### src/rtl/handshake_tx.sv
// FIFO-buffered 4-phase request/acknowledge transmitter into a foreign clock domain.
// Words are queued via a valid/ready port; the FSM presents each one on dout before raising req.
module handshake_tx #(
    parameter int WIDTH = 12,
    parameter int DEPTH = 4
) (
    input  logic                     clk,
    input  logic                     rst,
    // A word transfers on any rising edge where in_valid and in_ready are both high;
    // in_valid may be held across edges and in_data must be stable while in_valid is high.
    input  logic                     in_valid,
    input  logic [WIDTH-1:0]         in_data,
    output logic                     in_ready,
    output logic                     req,
    output logic [WIDTH-1:0]         dout,
    input  logic                     ack,
    output logic [$clog2(DEPTH):0]   count,
    output logic                     busy,
    output logic [3:0]               state_dbg
);

    localparam int AW = $clog2(DEPTH);
    localparam int CW = AW + 1;

    typedef enum logic [3:0] {
        IDLE   = 4'b0001,
        SETUP  = 4'b0010,
        REQ_HI = 4'b0100,
        REQ_LO = 4'b1000
    } state_t;

    state_t          state;
    state_t          state_next;
    logic            req_next;
    logic            load;
    logic            push;
    logic            ack_s0;
    logic            ack_s1;
    logic [AW-1:0]   wr_ptr;
    logic [AW-1:0]   rd_ptr;
    logic [WIDTH-1:0] mem [DEPTH];

    // in_ready looks only at the registered count, so a same-cycle pop cannot open a slot.
    assign in_ready  = (count < CW'(DEPTH));
    assign push      = in_valid && in_ready;
    assign busy      = (state != IDLE);
    assign state_dbg = state;

    always_comb begin
        state_next = state;
        req_next   = req;
        load       = 1'b0;
        case (state)
            IDLE: begin
                req_next = 1'b0;
                if (count != '0) begin
                    load       = 1'b1;
                    state_next = SETUP;
                end
            end
            SETUP: begin
                // One cycle of settling so dout is stable before req is seen.
                req_next   = 1'b1;
                state_next = REQ_HI;
            end
            REQ_HI: begin
                if (ack_s1) begin
                    req_next   = 1'b0;
                    state_next = REQ_LO;
                end else begin
                    req_next = 1'b1;
                end
            end
            REQ_LO: begin
                req_next = 1'b0;
                if (!ack_s1) begin
                    state_next = IDLE;
                end
            end
            default: begin
                req_next   = 1'b0;
                state_next = IDLE;
            end
        endcase
    end

    always_ff @(posedge clk or posedge rst) begin
        if (rst) begin
            state  <= IDLE;
            req    <= 1'b0;
            dout   <= '0;
            count  <= '0;
            wr_ptr <= '0;
            rd_ptr <= '0;
            ack_s0 <= 1'b0;
            ack_s1 <= 1'b0;
        end else begin
            state  <= state_next;
            req    <= req_next;
            ack_s0 <= ack;
            ack_s1 <= ack_s0;
            if (push) begin
                wr_ptr <= wr_ptr + AW'(1);
            end
            if (load) begin
                dout   <= mem[rd_ptr];
                rd_ptr <= rd_ptr + AW'(1);
            end
            case ({push, load})
                2'b10:   count <= count + CW'(1);
                2'b01:   count <= count - CW'(1);
                default: count <= count;
            endcase
        end
    end

    // Storage needs no reset: occupancy and pointers alone define valid contents.
    always_ff @(posedge clk) begin
        if (push) begin
            mem[wr_ptr] <= in_data;
        end
    end

endmodule

### config.mk
export PLATFORM = ihp-sg13g2
export DESIGN_NAME = handshake_tx
export DESIGN_NICKNAME = d
export VERILOG_FILES = /design/src/rtl/handshake_tx.sv
export SDC_FILE = /design/constraint.sdc
export NUM_CORES = 1
export LEC_CHECK = 0
export BUFFER_PORTS_ARGS = -buffer_cell sg13g2_buf_1
export CELL_PAD_IN_SITES_DETAIL_PLACEMENT = 1
export CELL_PAD_IN_SITES_GLOBAL_PLACEMENT = 1
export CORE_ASPECT_RATIO = 0.9
export CORE_MARGIN = 20
export CORE_UTILIZATION = 25
export CTS_CLUSTER_DIAMETER = 200
export CTS_CLUSTER_SIZE = 4
export DETAILED_ROUTE_END_ITERATION = 8
export PLACE_DENSITY_LB_ADDON = 0.1
export SETUP_SLACK_MARGIN = 0.1
export SLEW_MARGIN = 20
export SYNTH_ARGS = -nofsm -noshare
export SYNTH_HDL_FRONTEND = slang
export SYNTH_SLANG_ARGS = --single-unit
### constraint.sdc
create_clock -name clk -period 2.1 [get_ports clk]
set_input_delay 0.105 -clock clk [delete_from_list [all_inputs] [get_ports clk]]
set_output_delay 0.105 -clock clk [all_outputs]
set_load 0.01 [all_outputs]
Word level (Yosys, flattened, before mapping)
Memories as Yosys holds them, arrays and structs flattened. A register that Yosys moved wholly into a read port is not among the register bits. Index checks and enable logic that the tools add are counted.

Register bits after elaboration: 14. RAM bits: 48. Input port bits: 16. Logic and storage cells: 38. Memories: 1.

$add $sub $neg: 4. Order comparisons: 1. Eq/ne operators: 10. Mux-type cells: 11. Reductions and logical operators: 4.

Memories: mem (depth 4, width 12, rd ports 1, clocked after memory_dff 1, wr ports 1, line 41) `logic [WIDTH-1:0] mem [DEPTH];`.

Operators with widths (number): $pmux 4 s4 (1); $mux 4 (3); $ne 2x2->1 const B (3); $pmux 3 s2 (1); $mux 1 (5); $add 2x1->2 const B (2); $eq 4x1->1 const B (1); $eq 4x2->1 const B (1); $eq 4x3->1 const B (1); $eq 4x4->1 const B (1); $ne 4x1->1 const B (1); $add 3x1->3 const B (1); $lt 3x3->1 const B (1); $reduce_and 3->1 (1); $reduce_bool 3->1 (1); $sub 3x1->3 const B (1); $eq 2x1->1 const B (1); $eq 2x2->1 const B (1); $pmux 1 s2 (1); $reduce_bool 2->1 (1); $logic_and 1x1->1 (1).

Longest topological paths before layout
Gate-level depths: netlist (run 1).

Word-level depth: 5. Mapped depth: 5. Mapped depth without buffers: 4.

Least setup slack after synthesis (run 1)
OpenSTA, ideal clock, no wires.

Path kind: reg2reg. Start: register state[3] (netlist: state_dbg[3]). End: register dout[0], read port of mem. Library setup time: 0.122 ns. Data arrival time: 0.972 ns. Setup slack: 1.007 ns. Stages on the path, launching flop included: 6. Path buffers: 2. Period minus slack after synthesis: 1.093 ns. Path through: dfrbpq_1 -> or4_1 -> buf_4 -> nor2_2 -> buf_8 -> mux2_1.

Cells in the longest elaborated chain, start to end: 2.

RTL lines: start: declaration (line 32) `state_t state;`; start signal: assignment (line 98) `state <= state_next;`; $eq 4x1->1 (line 53) `case (state)`; $mux 1 (line 53); end: declaration (line 15) `output logic [WIDTH-1:0] dout,`.

No other way between the ends. A chain may end at the register's enable or synchronous reset.

Final worst setup path (run 1)
Start: register state[1] (netlist: state_dbg[1]). End: register dout[9], read port of mem.

Same word-level chain as after synthesis.

==> flow_metrics.tcl, run 1 <==
set metrics [dict create \
    timing.rr.end "dout[9]" \
    rr_startpoint "state_dbg[1]" \
    clock-sinks 74 \
    port_buffers 37 \
    grt_max_degree 17 \
    routed_via_density 5.70 \
    io_pins 38 \
    cts_max_level 4 \
    cts-root-buf "buf_8" \
    num-fill-cells 1495 \
    hold_class "in2reg" \
    fp.dieH_um 184 \
    cts_resized 0 \
    drive_gt1_share_pct 10.3 \
    ys_seq_area_share_pct 62.7 \
    synth_area_um2 5780 \
    p_per_area_nw_per_um2 847 \
    antenna_found_initial 0 \
    synth-main-ff-cell "dfrbpq_1" \
    overflow 0 \
    rsz0062_at_grt "no" \
    p_leak_nw 975 \
    tap_cells 0 \
    postLayoutCoreUtil_pct 32.1 \
    clock_skew_ns 0.00523 \
    vias 1779 \
    num_antenna_cells 0 \
    cap_violations 0 \
    synth-seq-cells 74 \
    syn_area_per_cell_um2 28.8 \
    synth_cells 201 \
    crit_fanout 8 \
    synth_top_cell_by_area "dfrbpq_1" \
    core_um2 22400 \
    synth_top_cells_by_count "dfrbpq_1 (74), mux2_1 (56), mux4_1 (12)" \
    period_minus_slack_ns 1.32 \
    status "complete, but fails checks" \
    slowest_stage "or4_1" \
    clkTransAtPathRegs_ns 0.03 \
    totalWireLength_um 10300 \
    hold-path-endpoint "mem[0][8]" \
    drc 0 \
    reg2reg_slack_ns 0.78 \
    dp_slack_ns 0.723 \
    cts_tree "done" \
    fin_nets 324 \
    ys_top_cells_by_area "dfrbpq_1 (63%), mux2_1 (18%), mux4_1 (7.9%)" \
    place_congestion 0.480 \
    fmax_ghz 0.757 \
    clockBufferDepth 2 \
    drv_fanout 1 \
    hold_viol 0 \
    cts_setup_buffers 0 \
    drtPass1Iterations 4 \
    grt_pass1_wl_um 16000 \
    crit_arrival_ns 1.49 \
    synth_most_common_cell "dfrbpq_1" \
    setup_viol 0 \
    crit_chain "or4_1, nor2_2, buf_1, mux2_2" \
    path_class "reg2reg" \
    die_w_um 200 \
    seqCellArea_um2 3630 \
    num_rows 37 \
    ir_worst_vdd_mv 6.80 \
    cp_slowest_stage_delay_ns 0.30 \
    drt-initial-drc-count 47 \
    detail_route.wl_per_cell_um 33.0 \
    grt_pass1_vias 2143 \
    dp_hpwl_um 7540 \
    endpoint_kind "flop" \
    cp_top_family "simple AND/OR/NAND/NOR gates" \
    ys_warn_count 1 \
    grt_usage_pct 4.06 \
    syn_to_final_growth_pct 24.1 \
    final_antenna_net_count 0 \
    reg2reg_depth 4 \
    post-route-period-util_pct 62.9 \
    synth.distinct_cells 25 \
    crit_required_ns 2.27 \
    min_delay_path_depth 2 \
    synth.top_cell.area_share_pct 62.7 \
    fin_ws_ns 0.780 \
    max_slew.worst_pin.slew_ns 0.358 \
    path_buf_inv 1 \
    fin_tns_setup_ns 0 \
    violations "max-fanout violations" \
    dieArea_um2 36900 \
    hp-start "in_data[8]" \
    start_util_pct 25.9 \
    final_area_um2 7170 \
    cp-start-kind "flop" \
    insertion_delay_ns 0.29 \
    cts_buffers 17 \
    postPlaceCellArea_um2 6380 \
    multiInputGateArea_um2 2000 \
    max_slew_margin_pct 85.7 \
    slew_violations 0 \
]
[timing repair]
item	4_1_cts	5_1_grt
hold buffers	1	0
endpoints found under the hold margin	1	0
endpoints found under the setup margin	0	0
[registers in the layout (all words and copies together) (netlist names), 2 cells and up]
| register | count |
|---|---|
| rd_ptr | 2 |
| count | 3 |
| state_dbg | 4 |
| dout | 12 |
| wr_ptr | 2 |
| mem | 48 |
[stage by stage]
stage	total power [mW]	hold slack (ns)	instances
5_1_grt	6.38	0.0436	312
3_5_place_dp	4.52	0.188	288
6_report	6.08	0.0482	312
2_1_floorplan	4.14	0.137	248
4_1_cts	6.17	0.0358	312
3_3_place_gp	4.51	0.185	288
[cells in the final DEF (no fill, tap or decap), drive strengths merged]
cell | synthesis | routed
xnor2 | 5 | 5
xor2 | 3 | 3
and4 | 1 | 1
mux4 | 12 | 12
or4 | 1 | 1
a21oi | 3 | 3
mux2 | 61 | 61
nor2b | 1 | 1
o21ai | 3 | 3
nor2 | 3 | 3
buf | 9 | 66
tiehi | 1 | 48
nor4 | 2 | 2
nor3 | 9 | 9
dfrbpq | 74 | 74
nand2 | 4 | 4
a21o | 1 | 1
and3 | 2 | 2
dlygate4sd3 | 0 | 1
inv | 6 | 12
[routing by layer]
metal	track usage (%)	up-vias	wire, µm
Metal4	0	0	36
Metal5	0	-	0
Metal2	9.29	797	5220
Metal1	-	976	-
Metal3	7.15	6	5040
[area by class of cell]
type,instances,share of cell area (%)
flip-flops and latches,74,50.5
multi-input cells,111,27.9
clock buffers,17,10.4
repair buffers,50,5.36
tie cells,48,4.86
clock inverters,6,0.455
inverters,6,0.455
[worst max-delay path by stage]
stage | start | end | slack (ns) | cells past startpoint
after floorplan | state_dbg[3] | dout[0] | 1.01 | 5
after global routing | state_dbg[3] | dout[9] | 0.64 | 4
after global placement | state_dbg[1] | dout[9] | 0.72 | 4
after CTS | state_dbg[1] | dout[9] | 0.71 | 4
final | state_dbg[1] | dout[9] | 0.78 | 4
after detailed placement | state_dbg[3] | dout[9] | 0.72 | 4
[where the power goes]
part	internal, mW	switching [mW]
clock	1.15	0.484
combinational	0.844	0.463
sequential	2.83	0.310
[cell families (layout without fill, tap and decap cells)]
kind of cell / after synthesis / count (layout) / synth area share [%]
buffers and inverters: 15 / 79 / 2.57
XOR/XNOR: 8 / 8 / 2.01
flip-flops: 74 / 74 / 62.7
AND/OR/NAND/NOR: 23 / 23 / 4.24
multiplexers: 73 / 73 / 27.2
AO/OA/AOI/OAI: 7 / 7 / 1.16
other: 1 / 48 / 0.126
[worst reg2reg max path, delay by kind of cell (launching register included)]
kind,cells,stage delay (ns)
DFF,1,0.25
buffers and inverters,1,0.29
muxes,1,0.25
and+or+nand+nor,2,0.42
Power figures use the tool's default switching activity.
==> run 2, diff against run 1 <==
Clock period 2.1 ns to 1.2 ns, I/O delays scaled along.
==> flow_metrics.tcl, run 2 (synthesis results as in run 1) <==
set metrics [dict create \
    status "complete, but fails checks" \
    violations "max-fanout violations" \
    antenna_found_initial 0 \
    cts_max_level 4 \
    drt-initial-drc-count 57 \
    post-route-period-util_pct 86.6 \
    grt_max_degree 17 \
    setup_viol 0 \
    cts_tree "done" \
    dp_hpwl_um 7560 \
    postLayoutCoreUtil_pct 33.5 \
    insertion_delay_ns 0.29 \
    hp-start "in_data[7]" \
    num_antenna_cells 0 \
    dp.cells 302 \
    ir_worst_vdd_mv 9.90 \
    crit_fanout 7 \
    endpoint_kind "flop" \
    fin_nets 349 \
    grt_pass1_wl_um 15800 \
    crit_required_ns 1.37 \
    cts-root-buf "buf_8" \
    fp.dieH_um 184 \
    mostFrequentLayoutCells "dfrbpq_1 (74), mux2_1 (56), buf_1 (55), tiehi (48), buf_16 (16)" \
    clock_skew_ns 0.00298 \
    path_class "reg2reg" \
    port_buffers 37 \
    drv_fanout 1 \
    totalWireLength_um 10100 \
    die_w_um 200 \
    rsz0062_at_grt "yes" \
    drc 0 \
    detail_route.wl_per_cell_um 30.1 \
    cts_setup_buffers 0 \
    num-fill-cells 1463 \
    final_area_um2 7490 \
    largest_register "mem" \
    reg2reg_slack_ns 0.16 \
    final_cells 337 \
    clock-sinks 74 \
    clockBufferDepth 2 \
    postPlaceCellArea_um2 6500 \
    clkTransAtPathRegs_ns 0.03 \
    grt_pass1_vias 2224 \
    largest_reg_flops 48 \
    hold_class "in2reg" \
    place_congestion 0.477 \
    crit_arrival_ns 1.21 \
    p_per_area_nw_per_um2 1430 \
    dieArea_um2 36900 \
    max_slew.worst_pin.slew_ns 0.217 \
    slew_violations 0 \
    vias 1890 \
    period_minus_slack_ns 1.04 \
    tap_cells 0 \
    routed_via_density 5.61 \
    rr_startpoint "state_dbg[0]" \
    reg2reg_depth 4 \
    total_power_mw 10.7 \
    fin_tns_setup_ns 0 \
    hold-path-endpoint "mem[3][7]" \
    min_delay_path_depth 2 \
    num_rows 37 \
    io_pins 38 \
    drive_gt1_share_pct 10.7 \
    overflow 0 \
    cts_buffers 17 \
    core_um2 22400 \
    cp-start-kind "flop" \
    final_antenna_net_count 0 \
    cap_violations 0 \
    fmax_ghz 0.962 \
    syn_to_final_growth_pct 29.6 \
    p_leak_nw 962 \
    drtPass1Iterations 4 \
    hold_viol 0 \
    grt_usage_pct 4.03 \
    start_util_pct 25.9 \
    layout_commonest_cell "dfrbpq_1" \
    max_slew_margin_pct 91.3 \
    timing.rr.end "dout[2]" \
]
==> run 2: cell count changes in the layout (fill, tap and decap cells not counted), sizes merged <==
cell and delta:
dlygate4sd3 +11, buf +14
==> run 2: per-stage QoR <==
| stage | hold WS [ns] | setup slack, ns |
|---|---|---|
| after floorplan | 0.0922 | 0.107 |
| after global placement | 0.145 | 0.154 |
| after detailed placement | 0.145 | 0.140 |
| after CTS | 0.00369 | 0.131 |
| after global routing | 0.00877 | 0.0689 |
| final | 0.0120 | 0.160 |
==> run 2: worst max-delay path by stage <==
stage | from | end | slack, ns | cells after the start
after floorplan | state_dbg[3] | dout[0] | 0.11 | 5
after global placement | state_dbg[0] | dout[9] | 0.15 | 4
after detailed placement | state_dbg[0] | dout[2] | 0.14 | 4
after CTS | state_dbg[0] | busy | 0.13 | 3
after global routing | state_dbg[0] | dout[1] | 0.07 | 4
final | state_dbg[0] | dout[2] | 0.16 | 4
==> run 2: area by class of cell <==
type	instances	area, µm²	area share (%)
tie cells	48	348	4.65
flip-flops and latches	74	3630	48.4
inverters	6	32.7	0.436
clock buffers	17	749	10.0
clock inverters	6	32.7	0.436
repair buffers	75	704	9.39
multi-input cells	111	2000	26.7
==> run 2: critical path, stage by stage (launching register included) <==
cell and delay (ns):
dfrbpq_1 0.20, or4_1 0.24, nor2_2 0.08, buf_1 0.18, mux2_2 0.22
==> run 2: routing by layer <==
layer	wire length, µm	GRT usage (%)
Metal4	1	0
Metal3	5080	7.40
Metal2	5060	8.81
Metal5	0	0
==> run 2: repair_timing <==
action / 4_1_cts / 5_1_grt
hold endpoints to repair: 32 / 0
setup endpoints to repair: 0 / 40
hold buffers: 12 / 0
resized for setup: 0 / 5
==> run 2: power breakdown <==
| group | switching [mW] | internal [mW] |
|---|---|---|
| sequential | 0.431 | 4.95 |
| clock | 0.836 | 2.01 |
| combinational | 0.934 | 1.57 |
| total | 2.20 | 8.52 |
==> run 3, diff against run 2 <==
Settings changed: CORE_ASPECT_RATIO 0.9 to default.
==> flow_metrics.tcl, run 3 (synthesis results as in run 1) <==
set metrics [dict create \
    status "complete, but fails checks" \
    violations "max-fanout violations" \
    endpoint_kind "flop" \
    period_minus_slack_ns 1.03 \
    fin_nets 346 \
    cap_violations 0 \
    rr_startpoint "state_dbg[0]" \
    p_leak_nw 962 \
    clock-sinks 74 \
    cts_max_level 4 \
    place_congestion 0.478 \
    grt_max_degree 17 \
    num_rows 39 \
    cp_slowest_stage_delay_ns 0.24 \
    detail_route.wl_per_cell_um 29.9 \
    cp-start-kind "flop" \
    num_antenna_cells 0 \
    clock_skew_ns 0.00941 \
    grt_pass1_vias 2200 \
    drive_gt1_share_pct 13.2 \
    drc 0 \
    total_power_mw 10.7 \
    ir_worst_vdd_mv 24.8 \
    path_buf_inv 1 \
    path_class "reg2reg" \
    final_cells 334 \
    crit_chain "or4_1, buf_2, and4_2, nor4_1, a21o_1" \
    fmax_ghz 0.973 \
    reg2reg_slack_ns 0.17 \
    hold_class "in2reg" \
    drtPass1Iterations 2 \
    dieArea_um2 36900 \
    overflow 0 \
    mostFrequentLayoutCells "dfrbpq_1 (74), mux2_1 (56), buf_1 (48), tiehi (48), buf_16 (16)" \
    crit_required_ns 1.38 \
    antenna_found_initial 0 \
    dp.cells 303 \
    clkTransAtPathRegs_ns 0.03 \
    slew_violations 0 \
    fin_tns_setup_ns 0 \
    hold-path-endpoint "mem[2][11]" \
    setup_viol 0 \
    min_delay_path_depth 2 \
    slowest_stage "or4_1" \
    cts_tree "done" \
    cts_buffers 17 \
    hp-start "in_data[11]" \
    timing.rr.end "count[1]" \
    syn_to_final_growth_pct 28.6 \
    totalWireLength_um 10000 \
    fp.dieH_um 192 \
    die_w_um 192 \
    vias 1863 \
    max_slew.worst_pin.slew_ns 0.225 \
    hold_viol 0 \
    grt_usage_pct 3.94 \
    io_pins 38 \
    drt-initial-drc-count 69 \
    layout_commonest_cell "dfrbpq_1" \
    max_slew_margin_pct 91.0 \
    crit_arrival_ns 1.20 \
    crit_fanout 5 \
    tap_cells 0 \
    grt_pass1_wl_um 15300 \
    largest_register "mem" \
    start_util_pct 25.9 \
    port_buffers 37 \
    rsz0062_at_grt "yes" \
    clockBufferDepth 2 \
    insertion_delay_ns 0.30 \
    core_um2 22400 \
    dp_hpwl_um 7590 \
    reg2reg_depth 5 \
    cp_top_family "simple AND/OR/NAND/NOR gates" \
    largest_reg_flops 48 \
    routed_via_density 5.58 \
    final_antenna_net_count 0 \
    post-route-period-util_pct 85.7 \
    drv_fanout 1 \
    p_per_area_nw_per_um2 1440 \
    cts-root-buf "buf_8" \
]
## run 3: cell count changes in the layout (fill, tap and decap cells not counted), sizes merged
cell and delta:
dlygate4sd3 -4, buf +1
## run 3: metrics by stage
| stage | worst slack [ns] | hold WS (ns) | area [µm²] | util [%] |
|---|---|---|---|---|
| floorplan | 0.107 | 0.0922 | 6120 | - |
| global placement | 0.152 | 0.149 | 6490 | 29.0 |
| detailed placement | 0.155 | 0.144 | 6490 | 29.0 |
| CTS | 0.127 | 0.00285 | 7390 | 33.0 |
| global route | 0.0749 | 0.00644 | 7430 | 33.2 |
| finish | 0.172 | 0.0131 | 7430 | 33.2 |
## run 3: power by group
part | internal [mW] | switching [mW]
sequential | 4.95 | 0.417
clock | 2.01 | 0.823
combinational | 1.56 | 0.941
total | 8.52 | 2.18
## run 3: final cells by class
cell class / instances / area, µm²
Clock buffer: 17 / 749
Clock inverter: 6 / 32.7
Fill cell: 1490 / 14900
Inverter: 6 / 32.7
Multi-Input combinational cell: 111 / 2000
Sequential cell: 74 / 3630
Tie cell: 48 / 348
Timing Repair Buffer: 72 / 644
## run 3: worst max path at each step
stage                  from        end  slack [ns]  depth (start not counted)
3_3_place_gp       count[2]  mem[1][7]        0.15                          5
4_1_cts        state_dbg[0]    dout[8]        0.13                          4
5_1_grt        state_dbg[0]   count[1]        0.07                          5
6_report       state_dbg[0]   count[1]        0.17                          5
3_5_place_dp   state_dbg[0]    dout[8]        0.15                          4
2_1_floorplan  state_dbg[3]    dout[0]        0.11                          5
## run 3: worst register-to-register path, delay by kind of cell, from the launching register on
family | cells | stage delay (ns)
flip-flops | 1 | 0.20
AND/OR/NAND/NOR | 3 | 0.50
buffers and inverters | 1 | 0.11
AO/OA/AOI/OAI | 1 | 0.10
## run 3: timing repair
item / CTS / global route
hold buffers: 7 / 1
gates resized for setup: 0 / 7
endpoints found under the hold margin: 18 / 1
setup buffers: 0 / 0
endpoints found under the setup margin: 0 / 20
## run 3: metal layers
metal	global-route usage [%]	wire length, µm	up-vias
Metal1	-	-	1022
Metal4	0	10	0
Metal3	7.25	5140	2
Metal5	0	0	-
Metal2	8.62	4850	839
